This design was run with modified .lib files in place of the original ASAP7 PDK's. Gate delays, capacitances and power were changed (see the excerpt below), so these are not the results of the original ASAP7. The PDK's .lef, .gds and wire RC files are unchanged.

File: config.mk
export PLATFORM = asap7
export DESIGN_NAME = mc_control_fsm
export DESIGN_NICKNAME = d
export VERILOG_FILES = /design/src/rtl/definitions_pkg.sv /design/src/rtl/mc_control_fsm_branch_resolve.sv /design/src/rtl/mc_control_fsm.sv
export SDC_FILE = /design/constraint.sdc
export NUM_CORES = 1
export LEC_CHECK = 0
export ABC_AREA = 1
export BUFFER_PORTS_ARGS = -buffer_cell BUFx2_ASAP7_75t_R
export CORE_UTILIZATION = 58
export CORNER = TC
export DETAILED_ROUTE_END_ITERATION = 8
export GPL_ROUTABILITY_DRIVEN = 1
export HOLD_SLACK_MARGIN = 3.0
export PLACE_DENSITY = 0.83
export SLEW_MARGIN = 20
export SYNTH_ARGS = -nofsm -noshare
export SYNTH_HDL_FRONTEND = slang
export SYNTH_SLANG_ARGS = --single-unit
export TC_NLDM_LIB_FILES = /design/modified/asap7sc7p5t_AO_RVT_TT_nldm_211120.lib /design/modified/asap7sc7p5t_INVBUF_RVT_TT_nldm_220122.lib /design/modified/asap7sc7p5t_OA_RVT_TT_nldm_211120.lib /design/modified/asap7sc7p5t_SIMPLE_RVT_TT_nldm_211120.lib /design/modified/asap7sc7p5t_SEQ_RVT_TT_nldm_220123.lib
File: constraint.sdc
# times in ps, capacitances in fF
create_clock -name clk_i -period 510 [get_ports clk_i]
set_input_delay 25.5 -clock clk_i [delete_from_list [all_inputs] [get_ports clk_i]]
set_output_delay 25.5 -clock clk_i [all_outputs]
set_load 0.5 [all_outputs]
File: src/rtl/definitions_pkg.sv
// Shared opcode, state and datapath-select encodings for the multicycle RV32I core.
// state_ctrl() maps each sequencer state to its state-only datapath selects.
package definitions_pkg;

    typedef enum logic [6:0] {
        OP_LOAD   = 7'b0000011,
        OP_STORE  = 7'b0100011,
        OP_R      = 7'b0110011,
        OP_I      = 7'b0010011,
        OP_BRANCH = 7'b1100011,
        OP_JAL    = 7'b1101111,
        OP_JALR   = 7'b1100111,
        OP_LUI    = 7'b0110111,
        OP_AUIPC  = 7'b0010111
    } opcode_e;

    typedef enum logic [3:0] {
        S_FETCH,
        S_DECODE,
        S_MEMADR,
        S_MEMREAD,
        S_MEMWB,
        S_MEMWRITE,
        S_EXEC_R,
        S_EXEC_I,
        S_UPIMM,
        S_ALUWB,
        S_JAL,
        S_JALR,
        S_LINK,
        S_BRANCH,
        S_TRAP
    } state_e;

    typedef enum logic [1:0] {
        SRCA_PC    = 2'b00,
        SRCA_OLDPC = 2'b01,
        SRCA_RS1   = 2'b10,
        SRCA_ZERO  = 2'b11
    } alu_src_a_e;

    typedef enum logic [1:0] {
        SRCB_RS2  = 2'b00,
        SRCB_IMM  = 2'b01,
        SRCB_FOUR = 2'b10
    } alu_src_b_e;

    typedef enum logic [1:0] {
        ALUOP_ADD   = 2'b00,
        ALUOP_SUB   = 2'b01,
        ALUOP_FUNCT = 2'b10
    } alu_op_e;

    typedef enum logic [1:0] {
        RES_ALUOUT = 2'b00,
        RES_DATA   = 2'b01,
        RES_ALU    = 2'b10
    } result_src_e;

    typedef struct packed {
        logic        mem_req;
        logic        mem_write;
        logic        adr_src;
        logic        reg_write;
        logic        branch;
        alu_src_a_e  src_a;
        alu_src_b_e  src_b;
        alu_op_e     alu_op;
        result_src_e result_src;
    } ctrl_t;

    // The opcode only matters for UPIMM, where LUI adds to zero and AUIPC to the old PC.
    function automatic ctrl_t state_ctrl(input state_e st, input opcode_e op);
        ctrl_t c;
        c = '0;
        case (st)
            S_FETCH: begin
                c.mem_req    = 1'b1;
                c.src_a      = SRCA_PC;
                c.src_b      = SRCB_FOUR;
                c.result_src = RES_ALU;
            end
            S_DECODE: begin
                c.src_a = SRCA_OLDPC;
                c.src_b = SRCB_IMM;
            end
            S_MEMADR: begin
                c.src_a = SRCA_RS1;
                c.src_b = SRCB_IMM;
            end
            S_MEMREAD: begin
                c.mem_req = 1'b1;
                c.adr_src = 1'b1;
            end
            S_MEMWB: begin
                c.result_src = RES_DATA;
                c.reg_write  = 1'b1;
            end
            S_MEMWRITE: begin
                c.mem_req   = 1'b1;
                c.mem_write = 1'b1;
                c.adr_src   = 1'b1;
            end
            S_EXEC_R: begin
                c.src_a  = SRCA_RS1;
                c.src_b  = SRCB_RS2;
                c.alu_op = ALUOP_FUNCT;
            end
            S_EXEC_I: begin
                c.src_a  = SRCA_RS1;
                c.src_b  = SRCB_IMM;
                c.alu_op = ALUOP_FUNCT;
            end
            S_UPIMM: begin
                c.src_a = (op == OP_LUI) ? SRCA_ZERO : SRCA_OLDPC;
                c.src_b = SRCB_IMM;
            end
            S_ALUWB: begin
                c.result_src = RES_ALUOUT;
                c.reg_write  = 1'b1;
            end
            S_JAL: begin
                c.src_a      = SRCA_OLDPC;
                c.src_b      = SRCB_FOUR;
                c.result_src = RES_ALUOUT;
            end
            S_JALR: begin
                c.src_a      = SRCA_RS1;
                c.src_b      = SRCB_IMM;
                c.result_src = RES_ALU;
            end
            S_LINK: begin
                c.src_a      = SRCA_OLDPC;
                c.src_b      = SRCB_FOUR;
                c.result_src = RES_ALU;
                c.reg_write  = 1'b1;
            end
            S_BRANCH: begin
                c.src_a      = SRCA_RS1;
                c.src_b      = SRCB_RS2;
                c.alu_op     = ALUOP_SUB;
                c.result_src = RES_ALUOUT;
                c.branch     = 1'b1;
            end
            default: c = '0;
        endcase
        return c;
    endfunction

endpackage

File: src/rtl/mc_control_fsm_branch_resolve.sv
// Branch-taken decision from funct3 and the ALU compare flags.
// The signed/unsigned distinction is already folded into less_than_i by the ALU.
module branch_resolve (
    input  logic [2:0] funct3_i,
    input  logic       zero_i,
    input  logic       less_than_i,
    output logic       taken_o
);

    always_comb begin
        taken_o = 1'b0;
        case (funct3_i)
            3'b000:          taken_o = zero_i;
            3'b001:          taken_o = !zero_i;
            3'b100, 3'b110:  taken_o = less_than_i;
            3'b101, 3'b111:  taken_o = !less_than_i;
            default:         taken_o = 1'b0;
        endcase
    end

endmodule

File: src/rtl/mc_control_fsm.sv
// Multicycle control sequencer: walks each instruction through fetch/decode/execute/
// memory/writeback, stalls on mem_ready_i, traps illegal opcodes and counts retirements.
module mc_control_fsm
    import definitions_pkg::*;
#(
    parameter int CNT_W = 32
) (
    input  logic             clk_i,
    input  logic             rst_ni,
    input  opcode_e          op_i,
    input  logic [2:0]       funct3_i,
    input  logic             zero_i,
    input  logic             less_than_i,
    input  logic             mem_ready_i,
    output logic             mem_req_o,
    output logic             mem_write_o,
    output logic             adr_src_o,
    output logic             ir_write_o,
    output logic             pc_write_o,
    output logic             reg_write_o,
    output logic [1:0]       alu_src_a_o,
    output logic [1:0]       alu_src_b_o,
    output logic [1:0]       alu_op_o,
    output logic [1:0]       result_src_o,
    output logic             branch_o,
    output logic             illegal_o,
    output logic [CNT_W-1:0] instret_o,
    output state_e           state_o
);

    localparam logic [CNT_W-1:0] CNT_ONE = {{(CNT_W-1){1'b0}}, 1'b1};

    state_e           state_q, state_d;
    ctrl_t            ctrl_q;
    logic             illegal_q;
    logic [CNT_W-1:0] instret_q;
    logic             taken;
    logic             retire;

    branch_resolve u_branch_resolve (
        .funct3_i    (funct3_i),
        .zero_i      (zero_i),
        .less_than_i (less_than_i),
        .taken_o     (taken)
    );

    always_comb begin
        state_d = state_q;
        case (state_q)
            S_FETCH:    if (mem_ready_i) state_d = S_DECODE;
            S_DECODE: begin
                case (op_i)
                    OP_LOAD, OP_STORE: state_d = S_MEMADR;
                    OP_R:              state_d = S_EXEC_R;
                    OP_I:              state_d = S_EXEC_I;
                    OP_BRANCH:         state_d = S_BRANCH;
                    OP_JAL:            state_d = S_JAL;
                    OP_JALR:           state_d = S_JALR;
                    OP_LUI, OP_AUIPC:  state_d = S_UPIMM;
                    default:           state_d = S_TRAP;
                endcase
            end
            S_MEMADR:   state_d = (op_i == OP_LOAD) ? S_MEMREAD : S_MEMWRITE;
            S_MEMREAD:  if (mem_ready_i) state_d = S_MEMWB;
            S_MEMWRITE: if (mem_ready_i) state_d = S_FETCH;
            S_EXEC_R, S_EXEC_I, S_UPIMM, S_JAL: state_d = S_ALUWB;
            S_JALR:     state_d = S_LINK;
            S_MEMWB, S_ALUWB, S_LINK, S_BRANCH: state_d = S_FETCH;
            S_TRAP:     state_d = S_TRAP;
            default:    state_d = S_FETCH;
        endcase
    end

    // Every path back into FETCH ends an instruction; TRAP never returns there.
    assign retire = (state_d == S_FETCH) && (state_q != S_FETCH);

    // Selects are precomputed from the next state so they come straight out of flops.
    always_ff @(posedge clk_i or negedge rst_ni) begin
        if (!rst_ni) begin
            state_q   <= S_FETCH;
            ctrl_q    <= state_ctrl(S_FETCH, OP_LOAD);
            illegal_q <= 1'b0;
            instret_q <= '0;
        end else begin
            state_q <= state_d;
            ctrl_q  <= state_ctrl(state_d, op_i);
            if (state_d == S_TRAP) begin
                illegal_q <= 1'b1;
            end
            if (retire) begin
                instret_q <= instret_q + CNT_ONE;
            end
        end
    end

    // Strobes that would start a memory or PC/IR update are held off during reset.
    assign mem_req_o  = ctrl_q.mem_req & rst_ni;
    assign ir_write_o = rst_ni & (state_q == S_FETCH) & mem_ready_i;
    assign pc_write_o = rst_ni & (((state_q == S_FETCH) & mem_ready_i)
                                  | (state_q == S_JAL)
                                  | (state_q == S_JALR)
                                  | ((state_q == S_BRANCH) & taken));

    assign mem_write_o  = ctrl_q.mem_write;
    assign adr_src_o    = ctrl_q.adr_src;
    assign reg_write_o  = ctrl_q.reg_write;
    assign branch_o     = ctrl_q.branch;
    assign alu_src_a_o  = ctrl_q.src_a;
    assign alu_src_b_o  = ctrl_q.src_b;
    assign alu_op_o     = ctrl_q.alu_op;
    assign result_src_o = ctrl_q.result_src;
    assign illegal_o    = illegal_q;
    assign instret_o    = instret_q;
    assign state_o      = state_q;

endmodule

File: asap7_excerpts/config.mk
# Excerpt of asap7/config.mk
# A value set with ?= is a default, which the design's own settings replace.
export DONT_USE_CELLS          = *x1p*_ASAP7* *xp*_ASAP7*
export DONT_USE_CELLS          += SDF* ICG*
export PLACE_DENSITY ?= 0.60
export MIN_ROUTING_LAYER       ?= M2
export MIN_CLK_ROUTING_LAYER   ?= M4
export MAX_ROUTING_LAYER       ?= M7
File: asap7_excerpts/tech.lef
# Excerpt of asap7/lef/asap7_tech_1x_201209.lef
LAYER M1
  TYPE ROUTING ;
  DIRECTION VERTICAL ;
  PITCH 0.036 ;
  WIDTH 0.018 ;
END M1
LAYER M2
  TYPE ROUTING ;
  DIRECTION HORIZONTAL ;
  WIDTH 0.018 ;
  PITCH 0.045 0.036 ;
END M2
LAYER M3
  TYPE ROUTING ;
  DIRECTION VERTICAL ;
  PITCH 0.036 ;
  WIDTH 0.018 ;
END M3
LAYER M4
  TYPE ROUTING ;
  DIRECTION HORIZONTAL ;
  PITCH 0.048 ;
  WIDTH 0.024 ;
END M4
LAYER M5
  TYPE ROUTING ;
  DIRECTION VERTICAL ;
  PITCH 0.048 ;
  WIDTH 0.024 ;
END M5
LAYER M6
  TYPE ROUTING ;
  DIRECTION HORIZONTAL ;
  PITCH 0.064 ;
  WIDTH 0.032 ;
END M6
LAYER M7
  TYPE ROUTING ;
  DIRECTION VERTICAL ;
  PITCH 0.064 ;
  WIDTH 0.032 ;
  TYPE ROUTING ;
  DIRECTION VERTICAL ;
END M7
# Excerpt of asap7/lef/asap7sc7p5t_28_R_1x_220121a.lef
SITE asap7sc7p5t
  CLASS CORE ;
  SIZE 0.054 BY 0.270 ;
END asap7sc7p5t
File: asap7_excerpts/setRC.tcl
# Excerpt of asap7/setRC.tcl
# Resistance in kohm and capacitance in fF, per um of wire. Final timing uses extracted values instead.
set_layer_rc -layer M2 -resistance 4.62311E-02 -capacitance 1.84542E-01
set_layer_rc -layer M3 -resistance 3.63251E-02 -capacitance 1.53955E-01
set_layer_rc -layer M4 -resistance 2.03083E-02 -capacitance 1.89434E-01
set_layer_rc -layer M5 -resistance 1.93005E-02 -capacitance 1.71593E-01
set_layer_rc -layer M6 -resistance 1.18619E-02 -capacitance 1.76146E-01
set_layer_rc -layer M7 -resistance 1.25311E-02 -capacitance 1.47030E-01
set_wire_rc -signal -resistance 3.23151E-02 -capacitance 1.73323E-01
set_wire_rc -clock -resistance 5.13971E-02 -capacitance 1.44549E-01
File: asap7_excerpts/modified/cells.lib
/* modified .lib: these are not the original PDK's values */
/* An excerpt, not the whole library; the values are the modified ones that the flow read. Cells:
   for some kinds of gate, the type with the most instances after synthesis (run 1). Some cells of
   the worst setup path after layout (run 1) are included. Delay tables are given for some arcs of
   that path, cut to the rows and columns near its slews and loads. The other tables are samples,
   cut to their first index points. All files have the units and conditions of the first. Other
   cells, attributes and tables are omitted. */
/* /design/modified/asap7sc7p5t_AO_RVT_TT_nldm_211120.lib (modified) */
library (asap7sc7p5t_AO_RVT_TT_nldm_211120) {
  delay_model : table_lookup;
  capacitive_load_unit (1,ff);
  leakage_power_unit : "1pW";
  time_unit : "1ps";
  voltage_unit : "1V";
  input_threshold_pct_fall : 50;
  input_threshold_pct_rise : 50;
  nom_voltage : 0.7;
  output_threshold_pct_fall : 50;
  output_threshold_pct_rise : 50;
  slew_lower_threshold_pct_fall : 10;
  slew_lower_threshold_pct_rise : 10;
  slew_upper_threshold_pct_fall : 90;
  slew_upper_threshold_pct_rise : 90;
  lu_table_template (delay_template_7x7_x1) {
    variable_1 : input_net_transition;
    variable_2 : total_output_net_capacitance;
  }
  cell (AO21x1_ASAP7_75t_R) {
    area : 0.08748;
    leakage_power () {
      value : 65.5198;
    }
    pin (Y) {
      direction : output;
      function : "(A1 * A2) + (B)";
      timing () {
        related_pin : "A1";
        timing_sense : positive_unate;
        timing_type : combinational;
        cell_rise (delay_template_7x7_x1) {
          index_1 ("5, 10, 20");
          index_2 ("0.72, 1.44");
          values ( \
            "17.3334, 20.7354", \
            "18.4851, 21.8855", \
            "20.6007, 24.0048" \
          );
        }
      }
    }
    pin (A1) {
      direction : input;
      capacitance : 0.66167;
    }
    pin (A2) {
      direction : input;
      capacitance : 0.678324;
    }
    pin (B) {
      direction : input;
      capacitance : 0.679177;
    }
  }
}
/* /design/modified/asap7sc7p5t_INVBUF_RVT_TT_nldm_220122.lib (modified) */
library (asap7sc7p5t_INVBUF_RVT_TT_nldm_211120) {
  lu_table_template (delay_template_7x7_x1) {
    variable_1 : input_net_transition;
    variable_2 : total_output_net_capacitance;
  }
  cell (BUFx2_ASAP7_75t_R) {
    area : 0.0729;
    leakage_power () {
      value : 84.5841;
    }
    pin (Y) {
      direction : output;
      function : "A";
      timing () {
        related_pin : "A";
        timing_sense : positive_unate;
        timing_type : combinational;
        cell_rise (delay_template_7x7_x1) {
          index_1 ("5, 10");
          index_2 ("1.44, 2.88");
          values ( \
            "20.5669, 24.5936", \
            "22.7258, 26.668" \
          );
        }
      }
    }
    pin (A) {
      direction : input;
      capacitance : 0.747991;
    }
  }
  cell (INVx1_ASAP7_75t_R) {
    area : 0.04374;
    leakage_power () {
      value : 26.6026;
    }
    pin (Y) {
      direction : output;
      function : "!A";
      timing () {
        related_pin : "A";
        timing_sense : negative_unate;
        timing_type : combinational;
        cell_rise (delay_template_7x7_x1) {
          index_1 ("5, 10");
          index_2 ("0.72, 1.44");
          values ( \
            "9.04837, 12.892", \
            "11.3962, 15.2168" \
          );
        }
      }
    }
    pin (A) {
      direction : input;
      capacitance : 0.830704;
    }
  }
}
/* /design/modified/asap7sc7p5t_OA_RVT_TT_nldm_211120.lib (modified) */
library (asap7sc7p5t_OA_RVT_TT_nldm_211120) {
  lu_table_template (delay_template_7x7_x1) {
    variable_1 : input_net_transition;
    variable_2 : total_output_net_capacitance;
  }
  cell (OAI21x1_ASAP7_75t_R) {
    area : 0.11664;
    leakage_power () {
      value : 106.465;
    }
    pin (Y) {
      direction : output;
      function : "(!A1 * !A2) + (!B)";
      timing () {
        related_pin : "A1";
        timing_sense : negative_unate;
        timing_type : combinational;
        cell_rise (delay_template_7x7_x1) {
          index_1 ("5, 10");
          index_2 ("0.72, 1.44, 2.88");
          values ( \
            "11.4681, 14.6314, 20.9093", \
            "13.1519, 16.347, 22.6645" \
          );
        }
      }
    }
    pin (A1) {
      direction : input;
      capacitance : 1.19027;
    }
    pin (A2) {
      direction : input;
      capacitance : 1.01917;
    }
    pin (B) {
      direction : input;
      capacitance : 1.33824;
    }
  }
}
/* /design/modified/asap7sc7p5t_SIMPLE_RVT_TT_nldm_211120.lib (modified) */
library (asap7sc7p5t_SIMPLE_RVT_TT_nldm_211120) {
  lu_table_template (delay_template_7x7_x1) {
    variable_1 : input_net_transition;
    variable_2 : total_output_net_capacitance;
  }
  power_lut_template (power_template_7x7_x1) {
    variable_1 : input_transition_time;
    variable_2 : total_output_net_capacitance;
  }
  cell (AND2x4_ASAP7_75t_R) {
    area : 0.1458;
    pin (Y) {
      direction : output;
      function : "(A * B)";
      timing () {
        related_pin : "A";
        timing_sense : positive_unate;
        timing_type : combinational;
        cell_rise (delay_template_7x7_x1) {
          index_1 ("10, 20, 40");
          index_2 ("5.76, 11.52");
          values ( \
            "19.0981, 24.119", \
            "20.9005, 25.9278", \
            "23.9774, 29.0542" \
          );
        }
      }
    }
    pin (A) {
      direction : input;
      capacitance : 1.22738;
    }
    pin (B) {
      direction : input;
      capacitance : 1.1837;
    }
  }
  cell (AND3x1_ASAP7_75t_R) {
    area : 0.08748;
    leakage_power () {
      value : 86.6536;
    }
    pin (Y) {
      direction : output;
      function : "(A * B * C)";
      timing () {
        related_pin : "A";
        timing_sense : positive_unate;
        timing_type : combinational;
        cell_rise (delay_template_7x7_x1) {
          index_1 ("20, 40");
          index_2 ("0.72, 1.44, 2.88");
          values ( \
            "20.8521, 23.8278, 28.9936", \
            "24.7504, 27.8154, 33.0467" \
          );
        }
        cell_fall (delay_template_7x7_x1) {
          index_1 ("5, 10, 20");
          index_2 ("2.88, 5.76, 11.52, 23.04");
          values ( \
            "17.0582, 24.5922, 39.545, 69.4002", \
            "18.5289, 26.0715, 41.0337, 70.8862", \
            "21.2159, 28.7454, 43.713, 73.5657" \
          );
        }
      }
    }
    pin (A) {
      direction : input;
      capacitance : 0.707706;
    }
    pin (B) {
      direction : input;
      capacitance : 0.663618;
    }
    pin (C) {
      direction : input;
      capacitance : 0.662748;
    }
  }
  cell (NAND2x1_ASAP7_75t_R) {
    area : 0.08748;
    leakage_power () {
      value : 44.7054;
    }
    pin (Y) {
      direction : output;
      function : "(!A) + (!B)";
      timing () {
        related_pin : "B";
        timing_sense : negative_unate;
        timing_type : combinational;
        cell_fall (delay_template_7x7_x1) {
          index_1 ("40, 80, 160");
          index_2 ("0.72, 1.44, 2.88");
          values ( \
            "15.3554, 20.11, 27.5688", \
            "19.0175, 25.4516, 35.7243", \
            "22.9315, 31.6785, 45.7736" \
          );
        }
      }
      internal_power () {
        related_pin : "B";
        rise_power (power_template_7x7_x1) {
          index_1 ("5, 10, 20");
          index_2 ("0.72, 1.44");
          values ( \
            "0.164811, 0.171367", \
            "0.158327, 0.163464", \
            "0.151913, 0.155821" \
          );
        }
      }
    }
    pin (A) {
      direction : input;
      capacitance : 1.01989;
    }
    pin (B) {
      direction : input;
      capacitance : 1.02004;
    }
  }
  cell (NAND2x2_ASAP7_75t_R) {
    area : 0.1458;
    pin (Y) {
      direction : output;
      function : "(!A) + (!B)";
      timing () {
        related_pin : "A";
        timing_sense : negative_unate;
        timing_type : combinational;
        cell_rise (delay_template_7x7_x1) {
          index_1 ("10, 20, 40, 80");
          index_2 ("1.44, 2.88");
          values ( \
            "14.2818, 17.8455", \
            "18.6189, 22.2411", \
            "25.2166, 30.0872", \
            "34.3946, 41.2707" \
          );
        }
      }
    }
    pin (A) {
      direction : input;
      capacitance : 1.97971;
    }
    pin (B) {
      direction : input;
      capacitance : 2.10071;
    }
  }
  cell (NOR2x1_ASAP7_75t_R) {
    area : 0.08748;
    leakage_power () {
      value : 62.3677;
    }
    pin (Y) {
      direction : output;
      function : "(!A * !B)";
      timing () {
        related_pin : "A";
        timing_sense : negative_unate;
        timing_type : combinational;
        cell_rise (delay_template_7x7_x1) {
          index_1 ("5, 10");
          index_2 ("0.72, 1.44");
          values ( \
            "11.4902, 14.9637", \
            "13.3517, 16.8526" \
          );
        }
      }
    }
    pin (A) {
      direction : input;
      capacitance : 1.17159;
    }
    pin (B) {
      direction : input;
      capacitance : 1.1901;
    }
  }
  cell (OR3x2_ASAP7_75t_R) {
    area : 0.10206;
    leakage_power () {
      value : 92.4583;
    }
    pin (Y) {
      direction : output;
      function : "(A) + (B) + (C)";
      timing () {
        related_pin : "A";
        timing_sense : positive_unate;
        timing_type : combinational;
        cell_rise (delay_template_7x7_x1) {
          index_1 ("5, 10, 20");
          index_2 ("1.44, 2.88");
          values ( \
            "12.4262, 15.056", \
            "13.8554, 16.4799", \
            "16.5078, 19.1331" \
          );
        }
      }
    }
    pin (A) {
      direction : input;
      capacitance : 0.822129;
    }
    pin (B) {
      direction : input;
      capacitance : 0.766046;
    }
    pin (C) {
      direction : input;
      capacitance : 0.806853;
    }
  }
  cell (TIEHIx1_ASAP7_75t_R) {
    area : 0.04374;
    leakage_power () {
      value : 0.508563;
    }
    pin (H) {
      direction : output;
      function : "1";
    }
  }
  cell (XOR2x2_ASAP7_75t_R) {
    area : 0.16038;
    leakage_power () {
      value : 107.683;
    }
    pin (Y) {
      direction : output;
      function : "(A * !B) + (!A * B)";
      timing () {
        related_pin : "A";
        timing_sense : positive_unate;
        timing_type : combinational;
        when : "!B";
        cell_rise (delay_template_7x7_x1) {
          index_1 ("5, 10");
          index_2 ("1.44, 2.88");
          values ( \
            "23.5173, 27.5057", \
            "24.7488, 28.7345" \
          );
        }
      }
      internal_power () {
        related_pin : "B";
        when : "!A";
        rise_power (power_template_7x7_x1) {
          index_1 ("5, 10");
          index_2 ("1.44, 2.88");
          values ( \
            "0.170331, 0.175658", \
            "0.16792, 0.173541" \
          );
        }
      }
    }
    pin (A) {
      direction : input;
      capacitance : 1.105;
    }
    pin (B) {
      direction : input;
      capacitance : 1.16644;
    }
  }
}
/* /design/modified/asap7sc7p5t_SEQ_RVT_TT_nldm_220123.lib (modified) */
library (asap7sc7p5t_SEQ_RVT_TT_nldm_220123) {
  lu_table_template (delay_template_7x7) {
    variable_1 : input_net_transition;
    variable_2 : total_output_net_capacitance;
  }
  power_lut_template (passive_power_template_7x1) {
    variable_1 : input_transition_time;
  }
  cell (DFFASRHQNx1_ASAP7_75t_R) {
    area : 0.37908;
    leakage_power () {
      value : 242.386;
    }
    pin (QN) {
      direction : output;
      function : "IQN";
      timing () {
        related_pin : "CLK";
        timing_sense : non_unate;
        timing_type : rising_edge;
        cell_fall (delay_template_7x7) {
          index_1 ("20, 40, 80, 160");
          index_2 ("2.88, 5.76, 11.52");
          values ( \
            "85.3213, 101.17, 126.684", \
            "92.0092, 107.863, 133.394", \
            "101.71, 117.568, 143.103", \
            "114.937, 130.796, 156.31" \
          );
        }
      }
    }
    pin (CLK) {
      direction : input;
      capacitance : 0.675833;
      internal_power () {
        when : "(!D * !RESETN * !SETN * !QN)";
        rise_power (passive_power_template_7x1) {
          index_1 ("5, 10, 20");
          values ( \
            "0.259004, 0.256185, 0.251451" \
          );
        }
      }
    }
    pin (D) {
      direction : input;
      capacitance : 0.820051;
    }
    pin (RESETN) {
      direction : input;
      capacitance : 1.08009;
    }
    pin (SETN) {
      direction : input;
      capacitance : 1.576;
    }
    ff (IQN,IQNN) {
      clear : "!SETN";
      clocked_on : "CLK";
      next_state : "!D";
      preset : "!RESETN";
    }
  }
}
The following results are with the modified .lib, not the original.
* Word-level counts from Yosys, hierarchy flattened *
Index checks and enable logic that the tools add are counted.

word-level totals
  bits in registers = 50
  input port bits = 15
  output and inout port bits = 52
  word-level logic and storage cells = 97

cells by class
  $add $sub $neg = 1
  equality and inequality tests = 39
  multiplexer cells = 16
  bitwise gates (word level) = 9
  reductions and logical operators = 20

operator list
  operator                                                         count
  4-bit == test, second input constant                             12
  32-bit by 1-bit adder with 32-bit output, second input constant  1
  4-bit case mux with 8 select lines                               1
  4-bit by 3-bit == test with 1-bit output, second input constant  7
  4-bit case mux with 7 select lines                               1
  4-bit case mux with 6 select lines                               1
  7-bit by 6-bit == test with 1-bit output, second input constant  3
  7-bit == test, second input constant                             3
  4-bit by 2-bit == test with 1-bit output, second input constant  4
  2-bit OR reduction                                               8
  7-bit by 5-bit == test with 1-bit output, second input constant  2
  3-bit == test, second input constant                             4
  4-bit two-way mux                                                3
  3-bit OR reduction                                               4
  4-bit by 1-bit == test with 1-bit output, second input constant  2
  4-bit logical NOT                                                2
  2-bit case mux with 2 select lines                               2
  7-bit by 2-bit == test with 1-bit output, second input constant  1
  1-bit bitwise AND                                                6
  1-bit two-way mux                                                5
  1-bit case mux with 4 select lines                               1
  4-bit nonzero test                                               1
  4-bit OR reduction                                               1
  3-bit by 1-bit == test with 1-bit output, second input constant  1
  other kinds (6)                                                  9

* Longest topological paths before layout *
Gate-level depths: netlist (run 1).

  word-level depth = 7
  gate-level depth with buffers = 12

* By module *
A second synthesis (run 1) with hierarchy kept.

unflattened totals
  cell total of the unflattened synthesis = 421
  area, all modules = 52.955 µm²

modules (own cells, without submodules)
  module          times used  cells each  area an instance (µm²)
  mc_control_fsm  1           413         52.255
  branch_resolve  1           8           0.700

* Least setup slack after synthesis (run 1) *
OpenSTA, ideal clock, no wires.

  path type = reg2reg
  from = register state_q[2] (netlist: state_o[2])
  to = register instret_q[12] (netlist: instret_o[12])
  setup time = 29.6 ps
  data arrival time = 345.5 ps
  required time = 480.4 ps
  path slack = 134.8 ps
  stages on the path, launching flop included = 12
  buffers on the path = 2
  clock period less this slack = 375.2 ps
  path through = DFFASRHQNx1 AND2x4 AND3x1 BUFx6f NAND2x1 AND3x1 AND3x1 AND2x4 AND3x4 BUFx6f NAND2x1 NAND2x2

between the ends
  longest elaborated chain between the ends = 5
  elaborated cells between the ends (all ways) = 19

ends and longest elaborated chain
  element                                                                           RTL line              text
  start: declaration                                                                mc_control_fsm.sv:33  state_e state_q, state_d;
  start signal: assignment                                                          mc_control_fsm.sv:85  state_q <= state_d;
  4-bit == test / 4-bit by 3-bit == test with 1-bit output (equally long branches)  mc_control_fsm.sv:49  case (state_q)
  4-bit OR reduction                                                                mc_control_fsm.sv:49
  4-bit case mux with 8 select lines                                                mc_control_fsm.sv:49
  4-bit logical NOT                                                                 mc_control_fsm.sv:75  assign retire = (state_d == S_FETCH) && (state_q != S_FETCH);
  1-bit logical AND (*)                                                             mc_control_fsm.sv:75
  end signal: assignment                                                            mc_control_fsm.sv:91  instret_q <= instret_q + CNT_ONE;
  end: declaration                                                                  mc_control_fsm.sv:36  logic [CNT_W-1:0] instret_q;

Every way passes the cells marked *; elsewhere a longest branch is shown, timed or not.
A chain may end at the register's enable or synchronous reset.

* Worst setup path after layout (run 1) *
  from = register state_q[3] (netlist: state_o[3])
  to = register instret_q[18] (netlist: instret_o[18])

Same word-level chain as after synthesis.

* Cells and area after synthesis (run 1), for the excerpt's cell types *
cells by type
  library cell      count  area (µm²)
  NAND2x1           66     5.774
  INVx1             58     2.537
  DFFASRHQNx1       49     18.575
  AND3x1            44     3.849
  XOR2x2            33     5.293
  AO21x1            20     1.750
  NOR2x1            18     1.575
  OAI21x1           11     1.283
  BUFx2             11     0.802
  NAND2x2           10     1.458
  AND2x4            5      0.729
  OR3x2             1      0.102
  TIEHIx1           1      0.044
  other types (20)  84     9.098
  all cells         411    52.867

* Slew, load and delay along the final worst setup path (run 1) *
With extracted wires. A load is pins plus wire; the timer also models wire resistance, so a delay can differ from the table's value at that load.

launch
  path type = reg2reg
  launch clock arrival = 82.5 ps

arcs
  library cell  timing arc  edges       wire delay to the input (ps)  slew at the input (ps)  load (fF)  arc delay (ps)  arrival at the output (ps)
  DFFASRHQNx1   CLK->QN     rise->fall  0.0                           70.6                    6.15       116.6           199.1
  AND2x4        A->Y        fall->fall  0.9                           71.7                    3.00       31.2            231.2
  AND3x1        A->Y        fall->fall  0.3                           9.8                     9.32       34.5            266.0
  NAND2x1       B->Y        fall->rise  0.6                           56.5                    0.77       24.7            291.3
  AND3x1        B->Y        rise->rise  0.1                           25.9                    2.20       27.7            319.1
  AND3x1        A->Y        rise->rise  0.2                           21.0                    2.00       26.0            345.2
  AND2x4        A->Y        rise->rise  0.1                           19.4                    6.49       21.3            366.6
  AND3x4        C->Y        rise->rise  0.3                           15.8                    37.85      50.8            417.7
  NAND2x1       B->Y        rise->fall  10.7                          85.1                    2.06       30.3            458.7
  NAND2x2       A->Y        fall->rise  0.2                           38.3                    0.93       23.0            481.8

at the end point
  data arrival time = 481.9 ps
  required time = 569.2 ps
  path slack = 87.3 ps

The following results are with the modified .lib, not the original.
==> out/metrics.sh, run 1 <==
STATUS='completed'
ANT_NETS=0
COREAREA_UM2=89.81
YOSYS_WARNINGS=1
CRITPATHMAXSTAGEDELAY_PS=117
DRCVIOLATIONCOUNT=0
POST_CTS_RESIZE_COUNT=0
POWERDENSITY_mW_PER_MM2=12790
CLKLATENCYLATEPIN_PS=82
DRT-M2-WL_UM=318
VIAS_PER_CELL=6.205
CHIPHEIGHT_UM=11.55
MAXIMUM_NUMBER_OF_PINS_ON_ONE_NET_BEFORE_GLOBAL_ROUTE_REPAIR=31
VIA_COUNT=3698
AVERAGE_INSTANCE_AREA_AFTER_SYNTHESIS_UM2=0.1286
SYNTHDOMINANTCELLAREASHARE_PCT=35.14
CTS.ROOT.BUFFER_CELL='BUFx2'
DIE_W_UM=11.55
CLASSIFICATION_OF_THE_WORST_SETUP_PATH='flip-flop to flip-flop'
SETUP_VIOL=0
ANTENNA_CELLS_INSERTED=0
VDD_IR_DROP_MAX_mV=5.415
POST_ROUTE_CELLS_DRIVE_ABOVE_1_SHARE_PCT=36.31
AREA_GROWTH_SYN_TO_LAYOUT_PCT=16.13
CRIT_PATH_FREQUENT_CELL='AND3x1'
FINCLKSKEW_PS=11.40
DIE_AREA_UM2=133.3
IO_BUFFERS=66
CRIT_END_CATEGORY='flip-flop'
FIRST_PASS_ITERS=3
CRIT_PATH_START='state_o[3]$_DFF_PN0_'
GRT.OVERFLOW.TOTAL=0
PLACE.DETAILED.INSTANCES=580
SYNTHTOPCELLSBYCOUNT='66 x NAND2x1, 58 x INVx1, 49 x DFFASRHQNx1'
CLK_PIN_SLEW_PS=71
CRIT_PATH_TOP_DELAY_CELL='DFFASRHQNx1'
SYNTH_CELLS=411
SYNTH_AREA_LEADERS='DFFASRHQNx1 35%, NAND2x1 11%, XOR2x2 10%'
CTS_HOLD_BUFFERS_ADDED=6
WORST-PATH-BUF-INV=0
SYNTH_COMPOUND_GATE_AREA_SHARE_PCT=10.34
FINALWEIGHTEDCONGESTION=0.5426
FF2FF_PATH_DEPTH=9
WORST_PATH_DOMINANT_CELL_FAMILY='simple AND/OR/NAND/NOR gates'
HTREEDEPTH=2
PERIOD_UTILIZATION_PCT=82.88
MINIMUM_PERIOD_IMPLIED_BY_THE_FINAL_WORST_SETUP_SLACK_PS=422.7
REPORT.FINAL.HOLD_VIOL_COUNT=0
YOSYS.AREA.TOP_TYPE='DFFASRHQNx1'
SYNTH_AREA_UM2=52.87
REQUIRED_PS=569
WL_UM=944
DPL_CELL_AREA_UM2=59.87
MOST_USED_STANDARD_CELL_BY_INSTANCE_COUNT_AFTER_SYNTHESIS='NAND2x1'
PATH_DEPTH=9
SYNTH_ASYNC_SR_FLOP_SHARE_PCT=100.0
LEAKAGE_nW=31.11
SIMPLE_GATE_PORTION_OF_THE_SYNTHESIZED_AREA_PCT=34.28
MAX-CAP-VIOLATIONS=0
CRITPATHLAUNCHTYPE='flip-flop'
FINAL_AREA_UM2=61.40
FMAXACHIEVABLE_MHz=2366
CTS_POST_SETUP_BUFFERS_INSERTED=0
STD_CELL_ROWS=35
WORST-SLEW-PIN-TRANSITION_PS=161.6
SYNTH_XOR_XNOR_AREA_SHARE_PCT=10.34
GRT_SETUP_UNREPAIRED='false'
RR_ENDPOINT='instret_o[18]$_DFFE_PN0P_'
SYNTH.FF_LATCH_COUNT=49
VIA_COUNT_OF_THE_FIRST_GLOBAL_ROUTING_PASS=3557
SYNTH_FLOP_CELL='DFFASRHQNx1'
WORSTSETUPENDPOINT='instret_o[18]$_DFFE_PN0P_'
GRT_FIRST_PASS_WIRELENGTH_UM=1585
SYNTHADDERAREAFRAC_PCT=0
SYNTH-SEQ-AREA-SHARE_PCT=35.14
TOTAL_POWER_uW=785.0
HPWL_UM=736.3
INITIALDRTVIOLATIONCOUNT=104
FINAL_CELLS=596
CRIT-REG2REG-LAUNCH='state_o[3]$_DFF_PN0_'
IO_PINS=67
SLEW_HEADROOM_PCT=49.49
YS_TYPES=33
FINAL_MAX_SLEW_VIOL_COUNT=0
WL_PER_CELL_UM=1.584
WORST_HOLD_PATH_TYPE='input pin to flip-flop'
PATH_MAX_FANOUT=30
DESIGN.FINAL.NETS=540
WL_M4_UM=86
CP.ARRIVAL_PS=482
TOTALNEGATIVESETUPSLACK_PS=0
GRT_UTIL_ALL_LAYERS_PCT=8.922
FLOORPLAN.INITIALDENSITY_PCT=58.86
CLK_PATH_BUF_DEPTH=2
FILLER_CELLS=509
CTS_MADE_BUFFERS=5
CELL_CHAIN_CRITICAL_PATH='AND2x4 > AND3x1 > NAND2x1 > AND3x1 > AND3x1 > AND2x4 > AND3x4 > NAND2x1 > NAND2x2'
M3_WIRELENGTH_FROM_DETAILED_ROUTING_UM=502
CLOCK_SINK_COUNT=49
TRITONCTS='built'
SYNTH_COMB_AREA_LEADER='simple AND/OR/NAND/NOR gates'
FF2FF_SETUP_SLACK_PS=87
## worst min-delay path, stage by stage
cell and delay (ps):
BUFx2 21, AND3x1 14, NAND2x1 14, OAI21x1 11, AOI21x1 13, NAND2x1 17
## through the flow
| stage | utilization [%] | hold slack, ps | worst slack, ps |
|---|---|---|---|
| after detailed placement | 66.66 | 42.46 | 105.8 |
| after global routing | 68.36 | 3.266 | 75.07 |
| after floorplan | - | -5.968 | 134.8 |
| final | 68.36 | 5.320 | 87.31 |
| after CTS | 68.20 | 3.580 | 95.54 |
| after global placement | 66.66 | 42.24 | 114.6 |
## worst min-delay path by stage
stage,startpoint,endpoint,depth (start not counted)
finish,op_i[0],state_o[1]$_DFF_PN0_,6
CTS,op_i[1],state_o[1]$_DFF_PN0_,6
global placement,rst_ni,result_src_o[0]$_DFF_PN0_,1
floorplan,rst_ni,alu_src_b_o[1]$_DFF_PN1_,0
global route,op_i[0],state_o[1]$_DFF_PN0_,6
detailed placement,rst_ni,reg_write_o$_DFF_PN0_,1
## layer usage
| metal | up-vias | share of wire (%) | GRT usage, % |
|---|---|---|---|
| M7 | - | 0 | 0 |
| M6 | 0 | 0 | 0 |
| M5 | 0 | 3.9 | 2.956 |
| M4 | 41 | 9.1 | 2.289 |
| M3 | 218 | 53 | 19.51 |
| M2 | 1994 | 34 | 18.59 |
| M1 | 1445 | - | - |
## layout by cell type, fill, tap and decap left out, types with 2 or more instances in the layout
master / count
BUFx2: 80
NAND2x1: 66
INVx1: 58
DFFASRHQNx1: 49
TIEHIx1: 49
AND3x1: 44
AND2x2: 35
XOR2x2: 33
AO21x1: 20
NOR2x1: 18
OAI21x1: 11
AO21x2: 10
NAND2x2: 10
AOI21x1: 7
AND2x4: 5
AND4x1: 5
BUFx3: 4
INVx3: 3
NAND3x1: 3
INVx2: 2
AND3x2: 2
OA21x2: 2
## area by class of cell
class / count / area (µm²) / share of cell area [%]
well taps: 70 / 2.041 / 3.325
flip-flops and latches: 49 / 18.57 / 30.25
tie cells: 49 / 2.143 / 3.491
multi-input cells: 279 / 29.06 / 47.33
repair buffers: 77 / 5.672 / 9.238
clock buffers: 8 / 0.9477 / 1.544
inverters: 64 / 2.960 / 4.821
## logic make-up after synthesis
family | count (synthesis)
and+or+nand+nor | 192
AOI/OAI and AO/OA | 53
buffers and inverters | 82
other | 1
DFF | 49
xor gates and xnor gates | 34
## state kept, by name, summed over array words and instances, names as in the netlist
register	count
illegal_o	1
reg_write_o	1
alu_src_a_o	2
alu_op_o	2
mem_write_o	1
state_o	4
result_src_o	2
ctrl_q	1
instret_o	32
alu_src_b_o	2
adr_src_o	1
## power by group
part / leakage, nW / internal (mW) / total (mW) / switching [mW]
clock network: 0.740 / 0.0237 / 0.0724 / 0.0487
logic: 24.0 / 0.176 / 0.501 / 0.325
registers: 6.33 / 0.161 / 0.211 / 0.0506
total: 31.1 / 0.360 / 0.785 / 0.425
Note: power is estimated with default switching activity, not from simulation.
==> run 2, diff against run 1 <==
CORE_UTILIZATION = 52   (was 58)
PLACE_DENSITY = 0.79   (was 0.83)
clock period = 365 ps   (was 510 ps; I/O delays follow)
The following results are with the modified .lib, not the original.
==> run 2 against run 1 <==
  * The run now ends with negative setup slack unresolved
  * Largest power group unchanged
  * Final cell count rose by 8.7%
  * Sequential cell count is the same
  * Total power grew 77%
  * Largest cell class unchanged
==> out/metrics.sh, run 2 (same netlist as run 1, synthesis figures left out) <==
STATUS='complete, but fails checks'
FAILING_CHECKS='negative setup slack'
POWERDENSITY_mW_PER_MM2=20240
LEAKAGE_nW=38.02
GLOBALROUTE.BUSIESTLAYER='M3'
GLOBAL_ROUTE.USAGE.M2_PCT=19.09
WORST_HOLD_PATH_TYPE='input pin to flip-flop'
FINCLKSKEW_PS=11.00
GRTUSAGEM4_PCT=2.621
DPL_CELL_AREA_UM2=63.63
GRT_USE_M3_PCT=20.44
POST_ROUTE_CORE_UTILIZATION_PCT=68.58
REQUIRED_PS=427
FIRST_PASS_ITERS=3
ANT_NETS=0
DIE_AREA_UM2=146.0
HTREEDEPTH=2
REPORT.FINAL.HOLD_VIOL_COUNT=0
FINALWEIGHTEDCONGESTION=0.5370
VDD_IR_DROP_MAX_mV=10.24
CRIT_END_CATEGORY='flip-flop'
GRT_FIRST_PASS_WIRELENGTH_UM=1774
WL_PER_CELL_UM=1.665
CLKLATENCYLATEPIN_PS=84
TRITONCTS='built'
GRT_UTIL_ALL_LAYERS_PCT=9.208
CLASSIFICATION_OF_THE_WORST_SETUP_PATH='flip-flop to flip-flop'
SETUP_WS_PS=-19.95
PLACE.DETAILED.INSTANCES=612
CRITPATHLAUNCHTYPE='flip-flop'
MINIMUM_PERIOD_IMPLIED_BY_THE_FINAL_WORST_SETUP_SLACK_PS=384.9
HPWL_UM=796.8
POST_ROUTE_CELLS_DRIVE_ABOVE_1_SHARE_PCT=47.56
PATH_MAX_FANOUT=8
WORST-SLEW-PIN-TRANSITION_PS=120.9
FLOORPLAN.INITIALDENSITY_PCT=52.69
CLK_PATH_BUF_DEPTH=2
SLEW_HEADROOM_PCT=62.21
VIA_COUNT=3981
IO_BUFFERS=66
CHIPHEIGHT_UM=12.08
DRCVIOLATIONCOUNT=0
MAX-CAP-VIOLATIONS=0
DIE_W_UM=12.08
CLOCK_SINK_COUNT=49
GRT_SETUP_UNREPAIRED='true'
DESIGN.FINAL.NETS=588
CP.ARRIVAL_PS=447
LAYOUT_COMMONEST_CELL='BUFx2'
ANTENNA_CELLS_INSERTED=0
FINAL_CELLS=648
FINAL_AREA_UM2=68.82
GRT.OVERFLOW.TOTAL=0
SETUP_VIOL=35
VIA_COUNT_OF_THE_FIRST_GLOBAL_ROUTING_PASS=3857
PERIOD_UTILIZATION_PCT=105.5
WL_UM=1079
VIAS_PER_CELL=6.144
LARGEST_REGISTER_FFS=32
TOTAL_POWER_mW=1.393
FINAL_MAX_SLEW_VIOL_COUNT=0
MAXIMUM_NUMBER_OF_PINS_ON_ONE_NET_BEFORE_GLOBAL_ROUTE_REPAIR=37
FINAL_CELL_MIX='79 x BUFx2, 56 x INVx1, 49 x DFFASRHQNx1, 49 x TIEHIx1, 42 x AND3x1'
STD_CELL_ROWS=37
AREA_GROWTH_SYN_TO_LAYOUT_PCT=30.17
FMAXACHIEVABLE_MHz=2598
CLK_PIN_SLEW_PS=69
IO_PINS=67
CTS.ROOT.BUFFER_CELL='BUFx2'
CTS_MADE_BUFFERS=5
INITIALDRTVIOLATIONCOUNT=47
COREAREA_UM2=100.3
## run 2: path summary, 6_finish.rpt
check,slack [ps],to,cells after the start,from
hold reg to reg,83,instret_o[23]$_DFFE_PN0P_,2,instret_o[23]$_DFFE_PN0P_
min in group asynchronous,14,state_o[1]$_DFF_PN0_,5,rst_ni
setup reg to reg,-20,instret_o[8]$_DFFE_PN0P_,11,state_o[2]$_DFF_PN0_
hold / removal,3,state_o[3]$_DFF_PN0_,5,op_i[6]
setup / recovery,-20,instret_o[8]$_DFFE_PN0P_,11,state_o[2]$_DFF_PN0_
max in group asynchronous,258,result_src_o[1]$_DFF_PN1_,5,rst_ni
## run 2: power by group
group          internal (mW)  leakage, nW  switching [mW]
Sequential             0.225         6.33          0.0686
Combinational          0.409         31.3           0.606
Clock                 0.0167        0.378          0.0684
## run 2: what timing repair did
action,4_1_cts,5_1_grt
setup endpoints to repair,38,39
pin swaps,22,19
hold buffers,8,0
endpoints found under the hold margin,50,0
resized for setup,26,8
setup buffers,11,6
cloned,3,0
## run 2: worst max-delay path, cell delays in order, from the launching register on
cell and delay, ps:
DFFASRHQNx1 117, AND2x4 33, AND3x2 19, NAND2x2 15, AND2x2 20, AND2x2 16
AND2x4 15, AND3x4 23, AND3x4 36, BUFx12f 35, NAND2x2 12, NAND2x1 17
## run 2: metrics by stage
step           worst slack [ps]  hold slack, ps  setup TNS, ps
4_1_cts                  -16.39           4.626         -456.1
5_1_grt                  -27.23           3.198         -836.4
3_3_place_gp             -4.963           29.14         -77.62
3_5_place_dp             -12.43           28.99         -270.0
2_1_floorplan            -4.824          -13.22         -135.6
6_report                 -19.95           2.961         -543.3
## run 2: cell type report
cell class	instances	area, µm²
Inverter	64	3.018
Fill cell	517	31.52
Tie cell	49	2.143
Multi-Input combinational cell	282	31.64
Sequential cell	49	18.57
Tap cell	74	2.158
Timing Repair Buffer	122	10.66
Clock inverter	1	0.07290
Clock buffer	7	0.5540
## run 2: metal layers
metal | share of wire (%) | vias to the layer above | routed length (µm)
M1 | - | 1543 | -
M4 | 8.8 | 41 | 95
M5 | 3.2 | 0 | 34
M6 | 0 | 0 | 0
M3 | 55 | 206 | 593
M2 | 33 | 2191 | 356
M7 | 0 | - | 0
==> run 3, diff against run 2 <==
CORE_UTILIZATION = 62   (was 52)
PLACE_DENSITY = 0.87   (was 0.79)
clock period = 475 ps   (was 365 ps; I/O delays follow)
The following results are with the modified .lib, not the original.
==> run 3 against run 2 <==
  * The flow now finishes without violations
  * Clock skew shrank 0.82 ps
  * Die area decreased by 14%
  * Utilization rose by 5.8 points
  * Worst setup slack improved by 73 ps
  * Design area is 12% lower
  * First-iteration DRC count is 43% higher
  * Routed wire length decreased by 12%
  * Clock-buffer cell count unchanged
  * Combinational power shrank 47%
  * Largest power group unchanged
==> out/metrics.sh, run 3 (same netlist as run 1, synthesis figures left out) <==
STATUS='completed'
IO_PINS=67
TOTAL_POWER_uW=824.9
FIRST_PASS_ITERS=3
SLEW_HEADROOM_PCT=40.53
CRIT_PATH_START='state_o[3]$_DFF_PN0_'
CLOCK_SINK_COUNT=49
CRIT_PATH_TOP_DELAY_CELL='DFFASRHQNx1'
FINALWEIGHTEDCONGESTION=0.5456
POWERDENSITY_mW_PER_MM2=13550
CTS_POST_SETUP_BUFFERS_INSERTED=0
PERIOD_UTILIZATION_PCT=88.82
PATH_MAX_FANOUT=30
SHARE_COMB_OF_TOTAL_POWER_PCT=65.2
LAYOUT_COMMONEST_CELL='BUFx2'
VIA_COUNT=3638
POST_CTS_RESIZE_COUNT=0
INITIALDRTVIOLATIONCOUNT=67
POWER.CLOCK.FRACTION_PCT=7.4
FF2FF_SETUP_SLACK_PS=53
FMAXACHIEVABLE_MHz=2370
POST_ROUTE_CORE_UTILIZATION_PCT=74.42
COREAREA_UM2=81.79
WL_PER_CELL_UM=1.604
GRT.OVERFLOW.TOTAL=0
FLOORPLAN.INITIALDENSITY_PCT=64.63
MAX-CAP-VIOLATIONS=0
SEQ_POWER_SHARE_PCT=27.4
LEAKAGE_nW=30.67
SETUP_WS_PS=53.09
ANTENNA_CELLS_INSERTED=0
SWSHARE_PCT=54.92
CRIT_END_CATEGORY='flip-flop'
FF2FF_PATH_DEPTH=9
CRITPATHMAXSTAGEDELAY_PS=114
CLK_PATH_BUF_DEPTH=2
CELL_CHAIN_CRITICAL_PATH='AND2x4 > AND3x1 > NAND2x1 > AND3x1 > AND3x1 > AND2x4 > AND3x4 > NAND2x1 > NAND2x1'
MIN-DELAY-START='op_i[1]'
ANT_NETS=0
WORSTSETUPENDPOINT='instret_o[3]$_DFFE_PN0P_'
GRT_UTIL_ALL_LAYERS_PCT=9.655
WL_UM=948
CTS.ROOT.BUFFER_CELL='BUFx2'
DIE_AREA_UM2=126.2
WORST_HOLD_PATH_TYPE='input pin to flip-flop'
PRECTSSETUPSLACK_PS=73.83
CLKLATENCYLATEPIN_PS=80
VIAS_PER_CELL=6.156
RR_ENDPOINT='instret_o[3]$_DFFE_PN0P_'
CRIT-REG2REG-LAUNCH='state_o[3]$_DFF_PN0_'
CLK_PIN_SLEW_PS=67
TRITONCTS='built'
WORST-SLEW-PIN-TRANSITION_PS=190.3
HTREEDEPTH=2
LARGEST_REGISTER_FFS=32
DRCVIOLATIONCOUNT=0
AREA_GROWTH_SYN_TO_LAYOUT_PCT=15.14
WORSTHOLDPATHCELLS=6
HOLD-WORST-SLACK_PS=5.480
TOTALNEGATIVESETUPSLACK_PS=0
CLASSIFICATION_OF_THE_WORST_SETUP_PATH='flip-flop to flip-flop'
HPWL_UM=723.2
VDD_IR_DROP_MAX_mV=5.681
GRT_FIRST_PASS_WIRELENGTH_UM=1588
CTS_HOLD_BUFFERS_ADDED=9
CTS_MADE_BUFFERS=5
CRITPATHLAUNCHTYPE='flip-flop'
MAXIMUM_NUMBER_OF_PINS_ON_ONE_NET_BEFORE_GLOBAL_ROUTE_REPAIR=31
REQUIRED_PS=529
DIE_W_UM=11.23
CHIPHEIGHT_UM=11.23
DESIGN.FINAL.NETS=540
CP.ARRIVAL_PS=476
NET_LOAD_SWITCHING_POWER_uW=453.1
MINIMUM_PERIOD_IMPLIED_BY_THE_FINAL_WORST_SETUP_SLACK_PS=421.9
FINAL_MAX_SLEW_VIOL_COUNT=0
VIA_COUNT_OF_THE_FIRST_GLOBAL_ROUTING_PASS=3564
INTERNAL-POWER_uW=371.8
POST_ROUTE_CELLS_DRIVE_ABOVE_1_SHARE_PCT=36.19
FINAL_CELL_MIX='80 x BUFx2, 66 x NAND2x1, 58 x INVx1'
FINCLKSKEW_PS=10.19
SETUP_VIOL=0
GRT_SETUP_UNREPAIRED='false'
REPORT.FINAL.HOLD_VIOL_COUNT=0
IO_BUFFERS=66
STD_CELL_ROWS=33
-- run 3: worst min-delay path by stage --
stage	to	slack, ps
2_1_floorplan	alu_src_b_o[1]$_DFF_PN1_	-8
3_3_place_gp	result_src_o[0]$_DFF_PN0_	50
3_5_place_dp	result_src_o[0]$_DFF_PN0_	51
4_1_cts	state_o[1]$_DFF_PN0_	5
5_1_grt	state_o[0]$_DFF_PN0_	5
6_report	state_o[1]$_DFF_PN0_	5
-- run 3: power groups by stage --
| stage | clock, mW | sequential, mW | combinational [mW] |
|---|---|---|---|
| floorplan | 0 | 0.225 | 0.512 |
| global placement | 0 | 0.229 | 0.528 |
| detailed placement | 0 | 0.231 | 0.535 |
| CTS | 0.0617 | 0.226 | 0.539 |
| global route | 0.0651 | 0.230 | 0.563 |
| finish | 0.0610 | 0.226 | 0.538 |
-- run 3: area by class of cell --
class	count	area, µm²
Tap cell	66	1.925
Tie cell	49	2.143
Sequential cell	49	18.57
Multi-Input combinational cell	279	29.06
Timing Repair Buffer	77	5.657
Clock buffer	7	0.5540
Inverter	64	2.960
Fill cell	462	20.92
-- run 3: layer usage --
metal / vias to the layer above / GRT usage (%) / wire length, µm / share of wire, %
M6: 0 / 0 / 0 / 0
M5: 0 / 2.815 / 36 / 3.8
M3: 232 / 21.75 / 509 / 54
M7: - / 0 / 0 / 0
M4: 41 / 2.582 / 104 / 11
M2: 1921 / 19.65 / 298 / 31
M1: 1444 / - / - / -
-- run 3: worst max-delay path, delay by kind of cell, from the launching register on --
family / cells / cell delay, ps
flip-flops: 1 / 114
AND/OR/NAND/NOR: 9 / 264
-- run 3: stage by stage --
step           cell area [µm²]  std cells
3_5_place_dp             59.66        575
2_1_floorplan            54.97        459
4_1_cts                  60.87        591
3_3_place_gp             59.66        575
6_report                 60.87        591
5_1_grt                  60.87        591
